$ cat config.mk
export PLATFORM = ihp-sg13g2
export DESIGN_NAME = twiddle_angle_encoder
export DESIGN_NICKNAME = d
export VERILOG_FILES = /design/src/rtl/twiddle_pkg.sv /design/src/rtl/twiddle_octant_cmp.sv /design/src/rtl/twiddle_angle_encoder.sv
export SDC_FILE = /design/constraint.sdc
export NUM_CORES = 1
export LEC_CHECK = 0
export BUFFER_PORTS_ARGS = -buffer_cell sg13g2_buf_2
export CORE_MARGIN = 20
export CORE_UTILIZATION = 45
export DETAILED_ROUTE_END_ITERATION = 6
export PLACE_DENSITY = 0.56
export REMOVE_ABC_BUFFERS = 1
export SLEW_MARGIN = 20
export SYNTH_ARGS = -nofsm -noshare
export SYNTH_HDL_FRONTEND = slang
export SYNTH_HIERARCHICAL = 1
export SYNTH_SLANG_ARGS = --single-unit
$ cat constraint.sdc
create_clock -name clk -period 7.9 [get_ports clk]
set_input_delay 0.79 -clock clk [delete_from_list [all_inputs] [get_ports clk]]
set_output_delay 0.79 -clock clk [all_outputs]
set_load 0.1 [all_outputs]
$ cat src/rtl/twiddle_pkg.sv
// Shared Q2.14 twiddle constants, angle/sample types and the index -> {cos,sin} table.
// Latency: n/a (package only).
// Backpressure: n/a. The table function is shared with the ROM decoder and the TWIDDLE_ANGLE_EXACT_EN path.
package twiddle_pkg;

    localparam int COS_SIN    = 16;
    localparam int FLT_BIT    = 14;
    localparam int TAN_PI_16  = 3259;
    localparam int TAN_3PI_16 = 10947;

    typedef logic [3:0]         angle_idx_t;
    typedef logic signed [15:0] q2_14_t;

    localparam q2_14_t COS_0        = 16'sd16384;
    localparam q2_14_t COS_PI_8     = 16'sd15136;
    localparam q2_14_t COS_PI_4     = 16'sd11585;
    localparam q2_14_t SIN_PI_8     = 16'sd6269;
    localparam q2_14_t NEG_COS_0    = -16'sd16384;
    localparam q2_14_t NEG_COS_PI_8 = -16'sd15136;
    localparam q2_14_t NEG_COS_PI_4 = -16'sd11585;
    localparam q2_14_t NEG_SIN_PI_8 = -16'sd6269;
    localparam q2_14_t ZERO_Q       = 16'sd0;

    // Complex sample, re in the MSBs to match the din bus layout
    typedef struct packed {
        q2_14_t re;
        q2_14_t im;
    } cplx_t;

    // S1 fold result: signs, octant swap flag, magnitudes ordered max/min
    typedef struct packed {
        logic               sr;
        logic               si;
        logic               sw;
        logic               zero;
        logic [COS_SIN-1:0] x;
        logic [COS_SIN-1:0] y;
    } fold_t;

    // S2 result: signs plus the first-quadrant index j (0..4)
    typedef struct packed {
        logic       sr;
        logic       si;
        logic       zero;
        logic [2:0] j;
    } sub_t;

    // Decoder constant pair for angle k*pi/8
    function automatic cplx_t cos_sin(input angle_idx_t k);
        cplx_t r;
        case (k)
            4'd0:    r = '{re: COS_0,        im: ZERO_Q};
            4'd1:    r = '{re: COS_PI_8,     im: SIN_PI_8};
            4'd2:    r = '{re: COS_PI_4,     im: COS_PI_4};
            4'd3:    r = '{re: SIN_PI_8,     im: COS_PI_8};
            4'd4:    r = '{re: ZERO_Q,       im: COS_0};
            4'd5:    r = '{re: NEG_SIN_PI_8, im: COS_PI_8};
            4'd6:    r = '{re: NEG_COS_PI_4, im: COS_PI_4};
            4'd7:    r = '{re: NEG_COS_PI_8, im: SIN_PI_8};
            4'd8:    r = '{re: NEG_COS_0,    im: ZERO_Q};
            4'd9:    r = '{re: NEG_COS_PI_8, im: NEG_SIN_PI_8};
            4'd10:   r = '{re: NEG_COS_PI_4, im: NEG_COS_PI_4};
            4'd11:   r = '{re: NEG_SIN_PI_8, im: NEG_COS_PI_8};
            4'd12:   r = '{re: ZERO_Q,       im: NEG_COS_0};
            4'd13:   r = '{re: SIN_PI_8,     im: NEG_COS_PI_8};
            4'd14:   r = '{re: COS_PI_4,     im: NEG_COS_PI_4};
            default: r = '{re: COS_PI_8,     im: NEG_SIN_PI_8};
        endcase
        return r;
    endfunction

endpackage

$ cat src/rtl/twiddle_octant_cmp.sv
// Picks the sub-sector 0..2 of a first-octant point (x>=y>=0) against tan(pi/16), tan(3pi/16).
// Latency: combinational.
// Backpressure: none; pure function of x and y. Ties resolve to the higher sub-sector.
module twiddle_octant_cmp
    import twiddle_pkg::*;
(
    input  logic [COS_SIN-1:0] x,
    input  logic [COS_SIN-1:0] y,
    output logic [1:0]         s
);

    logic [29:0] p;
    logic [29:0] q1;
    logic [29:0] q3;

    // y/x >= tan(theta) rewritten as y*2^14 >= x*round(tan(theta)*2^14), no divider
    assign p  = {y, {FLT_BIT{1'b0}}};
    assign q1 = {14'd0, x} * 30'(TAN_PI_16);
    assign q3 = {14'd0, x} * 30'(TAN_3PI_16);

    // Threshold ladder, highest boundary first so equality lands in the upper sector
    always_comb begin
        s = 2'd0;
        if (p >= q3) begin
            s = 2'd2;
        end else if (p >= q1) begin
            s = 2'd1;
        end
    end

endmodule

$ cat src/rtl/twiddle_angle_encoder.sv
// Maps a Q2.14 {re,im} phasor to the nearest k*pi/8 index; optional exact-match flag under TWIDDLE_ANGLE_EXACT_EN.
// Latency: 3 cycles (fold, sub-sector, quadrant map), one sample per cycle.
// Backpressure: each stage loads when empty or draining; din_rdy is combinational from dout_rdy; 3 samples held when stalled.
module twiddle_angle_encoder
    import twiddle_pkg::*;
(
    input  logic                 clk,
    input  logic                 rst,
    input  logic [2*COS_SIN-1:0] din,
    input  logic                 din_vld,
    output logic                 din_rdy,
    output logic [3:0]           dout,
    output logic                 dout_vld,
    input  logic                 dout_rdy,
    output logic                 dout_zero,
    output logic                 dout_exact
);

    logic       s1_vld_q;
    logic       s2_vld_q;
    logic       dout_vld_q;
    fold_t      s1_q;
    fold_t      s1_d;
    sub_t       s2_q;
    sub_t       s2_d;
    angle_idx_t k_q;
    angle_idx_t k_d;
    logic       zero_q;

    logic       s1_en;
    logic       s2_en;
    logic       s3_en;

    logic [COS_SIN-1:0] re_raw;
    logic [COS_SIN-1:0] im_raw;
    logic [COS_SIN-1:0] a_mag;
    logic [COS_SIN-1:0] b_mag;
    logic [1:0]         sub_s;

    // A stage may load when it is empty or its content leaves this cycle
    assign s3_en   = !dout_vld_q || dout_rdy;
    assign s2_en   = !s2_vld_q || s3_en;
    assign s1_en   = !s1_vld_q || s2_en;
    assign din_rdy = s1_en;

    assign re_raw = din[2*COS_SIN-1:COS_SIN];
    assign im_raw = din[COS_SIN-1:0];

    // S1 fold: magnitudes as unsigned so -32768 becomes 32768, then order into x>=y
    always_comb begin
        a_mag     = re_raw[COS_SIN-1] ? (~re_raw + 16'd1) : re_raw;
        b_mag     = im_raw[COS_SIN-1] ? (~im_raw + 16'd1) : im_raw;
        s1_d      = '0;
        s1_d.sr   = re_raw[COS_SIN-1];
        s1_d.si   = im_raw[COS_SIN-1];
        s1_d.sw   = (a_mag < b_mag);
        s1_d.x    = (a_mag < b_mag) ? b_mag : a_mag;
        s1_d.y    = (a_mag < b_mag) ? a_mag : b_mag;
        s1_d.zero = (a_mag == '0) && (b_mag == '0);
    end

    // S1 register
    always_ff @(posedge clk) begin
        if (rst) begin
            s1_vld_q <= 1'b0;
            s1_q     <= '0;
        end else if (s1_en) begin
            s1_vld_q <= din_vld;
            if (din_vld) begin
                s1_q <= s1_d;
            end
        end
    end

    twiddle_octant_cmp u_octant_cmp (
        .x (s1_q.x),
        .y (s1_q.y),
        .s (sub_s)
    );

    // S2: mirror the sub-sector back across the diagonal when re/im were swapped
    always_comb begin
        s2_d      = '0;
        s2_d.sr   = s1_q.sr;
        s2_d.si   = s1_q.si;
        s2_d.zero = s1_q.zero;
        s2_d.j    = s1_q.sw ? (3'd4 - {1'b0, sub_s}) : {1'b0, sub_s};
    end

    // S2 register
    always_ff @(posedge clk) begin
        if (rst) begin
            s2_vld_q <= 1'b0;
            s2_q     <= '0;
        end else if (s2_en) begin
            s2_vld_q <= s1_vld_q;
            if (s1_vld_q) begin
                s2_q <= s2_d;
            end
        end
    end

    // S3: unfold first-quadrant j into the full circle using the original sign bits
    always_comb begin
        unique case ({s2_q.sr, s2_q.si})
            2'b00:   k_d = {1'b0, s2_q.j};
            2'b10:   k_d = 4'd8 - {1'b0, s2_q.j};
            2'b11:   k_d = 4'd8 + {1'b0, s2_q.j};
            default: k_d = 4'd0 - {1'b0, s2_q.j};
        endcase
        if (s2_q.zero) begin
            k_d = 4'd0;
        end
    end

    // S3 output register; held while dout_vld && !dout_rdy
    always_ff @(posedge clk) begin
        if (rst) begin
            dout_vld_q <= 1'b0;
            k_q        <= '0;
            zero_q     <= 1'b0;
        end else if (s3_en) begin
            dout_vld_q <= s2_vld_q;
            if (s2_vld_q) begin
                k_q    <= k_d;
                zero_q <= s2_q.zero;
            end
        end
    end

    assign dout      = k_q;
    assign dout_vld  = dout_vld_q;
    assign dout_zero = zero_q;

`ifdef TWIDDLE_ANGLE_EXACT_EN
    cplx_t s1_orig_q;
    cplx_t s2_orig_q;
    logic  exact_q;

    // Carry the untouched sample alongside the pipeline for the exact-match compare
    always_ff @(posedge clk) begin
        if (rst) begin
            s1_orig_q <= '0;
            s2_orig_q <= '0;
        end else begin
            if (s1_en && din_vld) begin
                s1_orig_q <= din;
            end
            if (s2_en && s1_vld_q) begin
                s2_orig_q <= s1_orig_q;
            end
        end
    end

    // Exact flag: sample is bit-identical to the decoder constant for the chosen k
    always_ff @(posedge clk) begin
        if (rst) begin
            exact_q <= 1'b0;
        end else if (s3_en && s2_vld_q) begin
            exact_q <= (s2_orig_q == cos_sin(k_d));
        end
    end

    assign dout_exact = exact_q;
`else
    assign dout_exact = 1'b0;
`endif

endmodule

Word-level counts from Yosys, hierarchy flattened
Cells that the tools add are included.

operators by class
  reduce and logical (&&, ||, !) cells = 13
  mux-type cells = 9
  magnitude comparators = 3
  $add $sub $neg = 6
  $mul = 2
  eq/ne operators = 2
  bitwise operators = 2

operators by type and width
  kind                                                                    number
  16-bit 2-to-1 mux                                                       4
  16-bit by 1-bit adder with 16-bit output (second input constant)        2
  16-bit zero test                                                        2
  16-bit NOT                                                              2
  30-bit by 28-bit >= comparator with 1-bit output                        1
  30-bit >= comparator                                                    1
  16-bit by 14-bit multiplier with 30-bit output (second input constant)  1
  16-bit by 12-bit multiplier with 28-bit output (second input constant)  1
  16-bit less-than comparator                                             1
  4-bit case mux with 3 select lines                                      1
  2-bit AND reduction                                                     3
  4-bit by 3-bit adder with 4-bit output (first input constant)           1
  2-bit equality test (second input constant)                             2
  4-bit 2-to-1 mux                                                        1
  1-bit by 3-bit subtractor with 4-bit output (first input constant)      1
  4-bit by 3-bit subtractor with 4-bit output (first input constant)      1
  1-bit zero test                                                         3
  1-bit logical OR                                                        3
  3-bit 2-to-1 mux                                                        1
  3-bit by 2-bit subtractor with 3-bit output (first input constant)      1
  2-bit zero test                                                         1
  2-bit 2-to-1 mux                                                        1
  1-bit logical AND                                                       1
  1-bit 2-to-1 mux                                                        1

storage, ports and cells
  flip-flop bits (word level) = 50
  output and inout port bits = 8
  bits of input ports = 36

Logic depth before layout (Yosys ltp)
Gate-level depths: netlist (run 1).

  depth after elaboration = 6
  mapped depth = 37

By module
Netlist (run 1), hierarchy kept.

by module, submodules not included
  module                 sequential area each (um^2)  area an instance (um^2)  times used  cells each
  twiddle_octant_cmp     0.0                          21131.7                  1           2083
  twiddle_angle_encoder  2449.4                       7168.4                   1           489

Least setup slack after synthesis (run 1)
No wires, ideal clock.

  kind = reg2reg
  start point = register s1_q[23] (netlist name)
  end point = register s2_q[1] (netlist name)
  arrival time = 3761 ps
  required time = 7775 ps
  slack = 4013 ps
  library setup time = 125 ps
  path buffers = 8
  clock period less this slack = 3887 ps
  stages on the path, launching flop included = 36
  cells stage by stage = dfrbpq_1 -> buf_4 -> buf_8 -> buf_4 -> buf_4 -> buf_2 -> xnor2_1 -> nor2_1 -> o21ai_1 -> and3_1 -> buf_1 -> xor2_1 -> xor2_1 -> xnor2_1 -> buf_2 -> nor4_1 -> a221oi_1 -> o21ai_1 -> xnor2_1 -> buf_2 -> nor4_1 -> a221oi_1 -> nand2_1 -> o21ai_1 -> nand3_1 -> a221oi_1 -> nor3_1 -> o21ai_1 -> a221oi_1 -> o21ai_1 -> a21o_2 -> a21o_1 -> nand2_1 -> xnor2_1 -> nor2_1 -> nor3_1

on the way
  longest elaborated chain between the ends = 6
  elaborated cells between the ends (all ways) = 8
  classes of those cells = add/sub (1); mul (2); order compare (2); mux (3)

ends and longest elaborated chain
  item                                              RTL line                     RTL
  from (decl)                                       twiddle_angle_encoder.sv:22  fold_t s1_q;
  from (signal assigned)                            twiddle_angle_encoder.sv:66  s1_q <= '0;
  from (signal assigned)                            twiddle_angle_encoder.sv:70  s1_q <= s1_d;
  16-bit by 12-bit multiplier with 28-bit output    twiddle_octant_cmp.sv:18     assign q1 = {14'd0, x} * 30'(TAN_PI_16);
  30-bit by 28-bit >= comparator with 1-bit output  twiddle_octant_cmp.sv:26     end else if (p >= q1) begin
  1-bit 2-to-1 mux                                  twiddle_octant_cmp.sv:26
  2-bit 2-to-1 mux *                                twiddle_octant_cmp.sv:24     if (p >= q3) begin
  3-bit by 2-bit subtractor with 3-bit output       twiddle_angle_encoder.sv:87  s2_d.j = s1_q.sw ? (3'd4 - {1'b0, sub_s}) : {1'b0, sub_s};
  3-bit 2-to-1 mux *                                twiddle_angle_encoder.sv:87
  to (signal assigned)                              twiddle_angle_encoder.sv:94  s2_q <= '0;
  to (signal assigned)                              twiddle_angle_encoder.sv:98  s2_q <= s2_d;
  to (decl)                                         twiddle_angle_encoder.sv:24  sub_t s2_q;

Every way passes the cells marked *; elsewhere a longest branch is shown, timed or not.
A chain may end at the register's enable or synchronous reset.

Worst setup path after layout (run 1)
  start point = register s1_q[16] (netlist name)
  end point = register s2_q[1] (netlist name)

The elaborated chain is that of the path after synthesis.

==> reports/qor.txt, run 1 <==
Skew-Pair Late Insertion Delay: 0.19 ns
CTS Buf Count: 9
total core area: 61600 um^2
power consumption: 0.00354 W
H-tree Lvls: 3
post-synth top area cell: xnor2_1
CP required: 7.95 ns
row cnt: 65
P_leak: 2160 nW
Die W: 291 um
first-pass GRT wire length: 111000 um
Routed WL: 73800 um
CP max stage delay: 0.27 ns
# DRC: 0
initial antenna violation count: 0
vias: 17600
Arr. time, crit path: 5.43 ns
Slew HR: 0.764
CTS Hold Bufs: 0
DR WL/cell: 28.5 um
worst slew pin tran: 0.591 ns
post-CTS setup buffer count: 0
drt first-iter violations: 1123
PwrDens: 127 nW/um^2
fillcell total: 4131
top-area cell type share of the netlist area: 0.135
Yosys cell types: 45
Clock Path Buffers: 2
Max VDD drop: 3680 uV
Placer Congestion: 0.534
root cell of the clock tree: buf_8
clock slew at reported path FFs: 0.03 ns
fin nets: 2625
starting density of the core: 0.460
top post-synthesis cells by area: xnor2_1, o21ai_1, dfrbpq_1
Avg Cell Area, Syn: 11.0 um^2
outcome: finished clean
Cell Area, Synth: 28300 um^2
clock sink count: 50
max-cap check violation count: 0
Boundary Pins: 44
Post-DP HPWL: 62400 um
final worst path period need: 5.37 ns
Ys Warns: 4
Critical Path End Type: register
n_diodes: 0
Total Routing Usage GR: 0.111
origin of the worst setup path: s1_q[16]$_SDFFE_PP0P_
Crit-path slowest cell: a21oi_1
commonest cells in the netlist: o21ai_1, nand2_1, xnor2_1
Tcrit/Tclk final: 0.680
non-filler cells, final: 2593
vias in the first global route: 16800
RSZ-0062 raised after global routing: no
Synth Register Bits: 50
post-route ant nets: 0
largest net degree at the start of global routing: 9
placed cells: 2578
crit-path leading delay family: compound AO/OA/AOI/OAI gates
Port Buffers: 42
DR pass1 iterations: 5
share of cells above drive strength 1: 0.0339
DIE HEIGHT: 291 um
sequential fraction of the synthesis area: 0.0866
reg2reg start: s1_q[16]$_SDFFE_PP0P_
Tap Count: 0
CP Buf/Inv Count: 4
die area: 84600 um^2
Final setup viols: 0
Vias/cell: 6.80
HP Class: reg -> reg
CTS tree: built
r2r setup slk: 2.53 ns
Hold Fails Final Rpt: 0
Highest Clock Rate: 186 MHz
Min-Delay Startpoint: s1_q[34]$_SDFFE_PP0P_
Layout Area Growth over Synthesis: -1.63%
max-fanout violation count: 0
fin util: 0.452
CTS resizes: 0
worst setup path class: reg -> reg
top_reg_cell synth: dfrbpq_1
top-count cell post-synth: o21ai_1
Worst setup SP type: register
gr ovfl total: 0
Syn Inst Count: 2572
CP max FO: 8
setup TNS: 0 ns
Max Transition Viols Final: 0
clk_skew: 0.00935 ns
-- layer usage --
metal / up-vias / track usage / wire length [um]
Metal5: - / 0 / 68
Metal2: 8242 / 0.257 / 35300
Metal3: 599 / 0.189 / 34700
Metal4: 4 / 0.00304 / 3860
Metal1: 8779 / - / -
-- registers in the layout (all words and copies together), names as in the netlist --
register / flops
dout: 4
s1_vld_q: 1
s2_vld_q: 1
dout_zero: 1
dout_vld: 1
s2_q: 6
s1_q: 36
-- kinds of logic (layout without fill, tap and decap cells) --
family	Yosys count	count (layout)	synth area share
XOR/XNOR	344	344	0.176
AND/OR/NAND/NOR	1071	1071	0.332
other	2	51	0.000513
flip-flops	50	50	0.0866
AO/OA/AOI/OAI	692	692	0.248
multiplexers	67	67	0.0440
buffers and inverters	346	318	0.113
-- power by group --
group | internal, W | total, W | switching, W
logic | 0.00111 | 0.00298 | 0.00186
registers | 0.000375 | 0.000397 | 0.0000216
clock network | 0.0000864 | 0.000166 | 0.0000783
total | 0.00158 | 0.00354 | 0.00196
-- worst paths after layout --
kind / endpoint / cells after the start
setup / recovery: s2_q[1]$_SDFFE_PP0P_ / 32
setup reg to reg: s2_q[1]$_SDFFE_PP0P_ / 32
hold reg to reg: s2_q[4]$_SDFFE_PP0P_ / 2
hold / removal: s2_q[4]$_SDFFE_PP0P_ / 2
-- metrics by stage --
| step | area, um^2 | hold slack, ns | setup slack (ns) |
|---|---|---|---|
| global placement | 27600 | 0.285 | 2.66 |
| global route | 27800 | 0.318 | 2.11 |
| CTS | 27800 | 0.301 | 2.57 |
| floorplan | 26000 | 0.266 | 3.22 |
| detailed placement | 27600 | 0.293 | 2.59 |
| finish | 27800 | 0.296 | 2.53 |
-- layout make-up --
type / instances / area (um^2) / area share
Multi-Input combinational cell: 2174 / 22700 / 0.814
Tie cell: 51 / 370 / 0.0133
Clock buffer: 9 / 212 / 0.00763
Inverter: 88 / 484 / 0.0174
Sequential cell: 50 / 2450 / 0.0880
Clock inverter: 6 / 32.7 / 0.00117
Timing Repair Buffer: 215 / 1640 / 0.0588
-- cell usage in the layout (no fill, tap or decap), types with 28 or more instances in the layout --
| cell type | netlist | layout |
|---|---|---|
| nand3_1 | 98 | 98 |
| nand2b_1 | 79 | 79 |
| nor2b_1 | 74 | 74 |
| dfrbpq_1 | 50 | 50 |
| and3_1 | 28 | 28 |
| inv_1 | 85 | 91 |
| mux2_1 | 60 | 60 |
| nand2_1 | 275 | 275 |
| buf_2 | 41 | 42 |
| nand4_1 | 33 | 33 |
| xor2_1 | 81 | 81 |
| a21o_1 | 69 | 69 |
| xnor2_1 | 263 | 263 |
| a21oi_1 | 208 | 208 |
| buf_1 | 162 | 173 |
| tiehi | 1 | 50 |
| or2_1 | 42 | 42 |
| o21ai_1 | 276 | 276 |
| and2_1 | 74 | 74 |
| a221oi_1 | 64 | 64 |
| nor3_1 | 51 | 51 |
| a22oi_1 | 72 | 72 |
| nor2_1 | 229 | 229 |
-- worst reg2reg max path, delay by kind of cell (launching register included) --
family	cells	stage delay, ns
AND/OR/NAND/NOR	9	1.04
AO/OA/AOI/OAI	17	2.93
XOR/XNOR	2	0.23
buffers and inverters	4	0.88
flip-flops	1	0.19
Power figures use the tool's default switching activity.
==> run 2, diff against run 1 <==
Settings changed: ABC_AREA from default to 1, PLACE_DENSITY 0.56 to 0.58.
Clock period 7.9 ns to 4.92 ns, I/O delays scaled along.
==> reports/qor.txt, run 2 <==
outcome: finished clean
combinational power share: 0.811
Critical Path End Type: register
Yosys cell types: 37
Port Buffers: 42
Crit-path slowest cell: nor2_1
r2r setup slk: 0.49 ns
GR Util Metal3: 0.171
setup TNS: 0 ns
WHS Path Cells: 2
Total Routing Usage GR: 0.0963
most frequent cells in the layout: nand2_1, inv_1, xnor2_1
initial antenna violation count: 0
PwrDens: 200 nW/um^2
clock sink count: 50
CTS tree: built
Clock Power Share: 0.053
CP max FO: 8
Synth Register Bits: 50
fin util: 0.462
Tap Count: 0
DIE HEIGHT: 267 um
CP max stage delay: 0.31 ns
root cell of the clock tree: buf_8
Reg2Reg Depth: 36
post-route ant nets: 0
leading cell type in the layout, fill and taps excluded: nand2_1
Sw Share: 0.542
end of the worst hold path: s2_q[3]$_SDFFE_PP0P_
DR pass1 iterations: 6
CP required: 4.98 ns
RSZ-0062 raised after global routing: no
Boundary Pins: 44
gr ovfl total: 0
clock slew at reported path FFs: 0.03 ns
Vias/cell: 5.79
first-pass GRT wire length: 82100 um
Metal2 Routed Length: 24800 um
worst setup path class: reg -> reg
Hold Fails Final Rpt: 0
row cnt: 59
Skew-Pair Late Insertion Delay: 0.18 ns
Layout Area Growth over Synthesis: 0.508%
Max Transition Viols Final: 0
max-fanout violation count: 0
max reg flops: 36
power consumption: 0.00468 W
die area: 71300 um^2
top-count cell post-synth: nand2_1
Biggest register: s1_q
routed length on Metal3: 25500 um
n_diodes: 0
HP Class: reg -> reg
Worst setup SP type: register
Min-Delay Startpoint: s1_q[32]$_SDFFE_PP0P_
# DRC: 0
top-area cell type share of the netlist area: 0.143
clk_skew: 0.00418 ns
Cell Area, Synth: 23200 um^2
worst slew pin tran: 0.401 ns
vias in the first global route: 13200
fin nets: 2341
Avg Cell Area, Syn: 10.5 um^2
GRT busiest layer: Metal2
share of cells above drive strength 1: 0.131
placed cells: 2291
Clock Path Buffers: 2
CTS Buf Count: 9
reg2reg start: s1_q[21]$_SDFFE_PP0P_
DR WL/cell: 22.6 um
Highest Clock Rate: 226 MHz
drt first-iter violations: 562
worst reg2reg path endpoint: s2_q[2]$_SDFFE_PP0P_
max-cap check violation count: 0
P_leak: 1750 nW
Arr. time, crit path: 4.49 ns
Switching Power: 0.00253 W
top post-synthesis cells by area: xnor2_1, nand2_1, dfrbpq_1
Reg power frac: 0.136
Die W: 267 um
final worst path period need: 4.43 ns
Syn Inst Count: 2219
vias: 13400
post-synth top area cell: xnor2_1
H-tree Lvls: 3
commonest cells in the netlist: nand2_1, inv_1, xnor2_1
CP most frequent cell: nand3_1
non-filler cells, final: 2309
internal power: 0.00214 W
Slew HR: 0.840
Final setup viols: 0
Placer Congestion: 0.523
starting density of the core: 0.459
top_reg_cell synth: dfrbpq_1
post-route worst setup slack: 0.490 ns
Routed WL: 52200 um
Tcrit/Tclk final: 0.900
total core area: 50500 um^2
Post-DP HPWL: 46700 um
Ys Warns: 4
Max VDD drop: 9860 uV
Place WS: 0.386 ns
Metal2 Usage GRT: 0.217
Metal4 Usage GRT: 0.000661
routed wl Metal4: 1880 um
largest net degree at the start of global routing: 9
sequential fraction of the synthesis area: 0.106
-- run 2: worst max-delay path by stage --
stage	start	to
finish	s1_q[21]$_SDFFE_PP0P_	s2_q[2]$_SDFFE_PP0P_
global route	s1_q[21]$_SDFFE_PP0P_	s2_q[2]$_SDFFE_PP0P_
CTS	s1_q[20]$_SDFFE_PP0P_	s2_q[2]$_SDFFE_PP0P_
detailed placement	s1_q[20]$_SDFFE_PP0P_	s2_q[2]$_SDFFE_PP0P_
global placement	s1_q[20]$_SDFFE_PP0P_	s2_q[2]$_SDFFE_PP0P_
floorplan	s1_q[21]$_SDFFE_PP0P_	s2_q[1]$_SDFFE_PP0P_
-- run 2: repair_timing --
item / 4_1_cts / 5_1_grt
setup buffers: 0 / 3
gates resized for setup: 0 / 0
endpoints found under the setup margin: 0 / 3
hold buffers: 0 / 0
-- run 2: kinds of logic (layout without fill, tap and decap cells) --
group           count (synthesis)  after routing  share of synthesized area
xor+xnor                      326            326                      0.204
compound gates                293            293                      0.123
simple gates                 1202           1202                      0.445
other cells                     2             51                   0.000626
flops                          50             50                      0.106
buf+inv                       346            387                      0.122
-- run 2: through the flow --
stage          hold slack, ns  area [um^2]
6_report                0.292        23300
5_1_grt                 0.316        23300
4_1_cts                 0.296        23300
3_5_place_dp            0.283        23100
3_3_place_gp            0.275        23100
2_1_floorplan           0.266        22200
-- run 2: layout make-up --
cell class | instances | area, um^2
Inverter | 264 | 1490
Clock inverter | 6 | 32.7
Sequential cell | 50 | 2450
Tie cell | 51 | 370
Fill cell | 3386 | 27200
Clock buffer | 9 | 212
Timing Repair Buffer | 108 | 864
Multi-Input combinational cell | 1821 | 17900
-- run 2: layer usage --
metal / vias up / share of wire
Metal1: 7103 / -
Metal2: 5977 / 0.47
Metal3: 295 / 0.49
Metal4: 2 / 0.036
Metal5: - / 0.00094
-- run 2: power by group through the flow --
stage / clock network (W) / registers (W) / logic (W)
3_3_place_gp: 0 / 0.000640 / 0.00370
5_1_grt: 0.000272 / 0.000639 / 0.00422
4_1_cts: 0.000256 / 0.000635 / 0.00375
6_report: 0.000250 / 0.000634 / 0.00379
3_5_place_dp: 0 / 0.000640 / 0.00375
2_1_floorplan: 0 / 0.000647 / 0.00301
-- run 2: critical path: cells and delay by family, from the launching register on --
| family | cells | cell delay [ns] |
|---|---|---|
| buffers and inverters | 2 | 0.46 |
| DFF | 1 | 0.26 |
| AOI/OAI and AO/OA | 2 | 0.23 |
| xor gates and xnor gates | 2 | 0.27 |
| and+or+nand+nor | 30 | 3.08 |
==> run 3, diff against run 2 <==
Settings changed: RECOVER_POWER from default to 100.
==> reports/qor.txt, run 3 (same netlist as run 2, synthesis figures left out) <==
outcome: finished clean
starting density of the core: 0.459
max reg flops: 36
leading cell type in the layout, fill and taps excluded: nand2_1
Switching Power: 0.00253 W
H-tree Lvls: 3
initial antenna violation count: 0
Vias/cell: 5.77
P_leak: 1750 nW
Worst setup SP type: register
post-CTS setup buffer count: 0
post-route ant nets: 0
Boundary Pins: 44
CP max stage delay: 0.31 ns
Port Buffers: 42
root cell of the clock tree: buf_8
PwrDens: 201 nW/um^2
fin nets: 2341
Critical Path End Type: register
Tcrit/Tclk final: 0.902
setup TNS: 0 ns
Clock Power Share: 0.054
combinational power share: 0.811
DIE HEIGHT: 267 um
internal power: 0.00214 W
total core area: 50500 um^2
n_diodes: 0
CTS Buf Count: 9
Placer Congestion: 0.523
# DRC: 0
DR pass1 iterations: 4
Max Transition Viols Final: 0
Skew-Pair Late Insertion Delay: 0.18 ns
fillcell total: 3402
CTS Hold Bufs: 0
largest net degree at the start of global routing: 9
HP Class: reg -> reg
CP required: 4.98 ns
Arr. time, crit path: 4.49 ns
Tap Count: 0
Layout Area Growth over Synthesis: 0.195%
Sw Share: 0.542
clock slew at reported path FFs: 0.03 ns
CP max FO: 8
drt first-iter violations: 600
Post-DP HPWL: 46700 um
die area: 71300 um^2
first-pass GRT wire length: 82100 um
clk_skew: 0.00460 ns
Die W: 267 um
max-fanout violation count: 0
clock sink count: 50
most frequent cells in the layout: nand2_1, inv_1, xnor2_1
Reg power frac: 0.136
CTS resizes: 0
RSZ-0062 raised after global routing: no
Routed WL: 52200 um
DR WL/cell: 22.6 um
Slew HR: 0.831
row cnt: 59
CP most frequent cell: nand3_1
vias: 13300
Final setup viols: 0
Highest Clock Rate: 225 MHz
Biggest register: s1_q
vias in the first global route: 13200
Total Routing Usage GR: 0.0963
final worst path period need: 4.44 ns
Clock Path Buffers: 2
power consumption: 0.00467 W
Max VDD drop: 9850 uV
CTS tree: built
max-cap check violation count: 0
Hold Fails Final Rpt: 0
worst setup path class: reg -> reg
worst slew pin tran: 0.424 ns
Crit-path slowest cell: nor2_1
gr ovfl total: 0
share of cells above drive strength 1: 0.122
run 3: cell types whose count changed in the layout (fill, tap and decap cells not counted), moves of 3 or more:
cell and delta:
buf_1 +9, buf_2 -9, nor2_1 +4, nor2_2 -4, nor3_1 +3, nor3_2 -3
run 3: worst max-delay path, delay by kind of cell (launching register included):
| kind | cells | cell delay [ns] |
|---|---|---|
| AND/OR/NAND/NOR | 30 | 3.07 |
| buffers and inverters | 2 | 0.45 |
| XOR/XNOR | 2 | 0.29 |
| flip-flops | 1 | 0.26 |
| AO/OA/AOI/OAI | 2 | 0.24 |
run 3: layout make-up:
| type | count | area [um^2] | area share |
|---|---|---|---|
| flip-flops and latches | 50 | 2450 | 0.105 |
| tie cells | 51 | 370 | 0.0159 |
| inverters | 264 | 1490 | 0.0640 |
| repair buffers | 108 | 847 | 0.0364 |
| multi-input cells | 1821 | 17900 | 0.768 |
| clock buffers | 9 | 212 | 0.00913 |
| clock inverters | 6 | 32.7 | 0.00140 |
run 3: power groups by stage:
| stage | clock, W | combinational, W | sequential (W) |
|---|---|---|---|
| CTS | 0.000256 | 0.00375 | 0.000635 |
| global placement | 0 | 0.00370 | 0.000640 |
| detailed placement | 0 | 0.00375 | 0.000640 |
| global route | 0.000272 | 0.00421 | 0.000639 |
| floorplan | 0 | 0.00301 | 0.000647 |
| finish | 0.000250 | 0.00379 | 0.000634 |
run 3: per-stage QoR:
stage | cells | setup slack [ns] | instance area (um^2) | utilization | hold slack [ns]
after global routing | 2309 | 0.0363 | 23300 | 0.460 | 0.316
after global placement | 2291 | 0.389 | 23100 | 0.456 | 0.275
after detailed placement | 2291 | 0.386 | 23100 | 0.456 | 0.283
final | 2309 | 0.483 | 23300 | 0.460 | 0.292
after CTS | 2306 | 0.369 | 23300 | 0.461 | 0.296
after floorplan | 2186 | 1.35 | 22200 | - | 0.266
run 3: per-layer routing:
metal / wire (um) / global-route usage
Metal5: 0 / 0
Metal2: 25200 / 0.217
Metal3: 25600 / 0.171
Metal4: 1450 / 0.000661
run 3: final timing paths:
kind / from / to / slack, ns / depth (start not counted)
setup reg to reg: s1_q[21]$_SDFFE_PP0P_ / s2_q[2]$_SDFFE_PP0P_ / 0.48 / 36
setup / recovery: s1_q[21]$_SDFFE_PP0P_ / s2_q[2]$_SDFFE_PP0P_ / 0.48 / 36
hold / removal: s1_q[32]$_SDFFE_PP0P_ / s2_q[3]$_SDFFE_PP0P_ / 0.29 / 2
hold reg to reg: s1_q[32]$_SDFFE_PP0P_ / s2_q[3]$_SDFFE_PP0P_ / 0.29 / 2
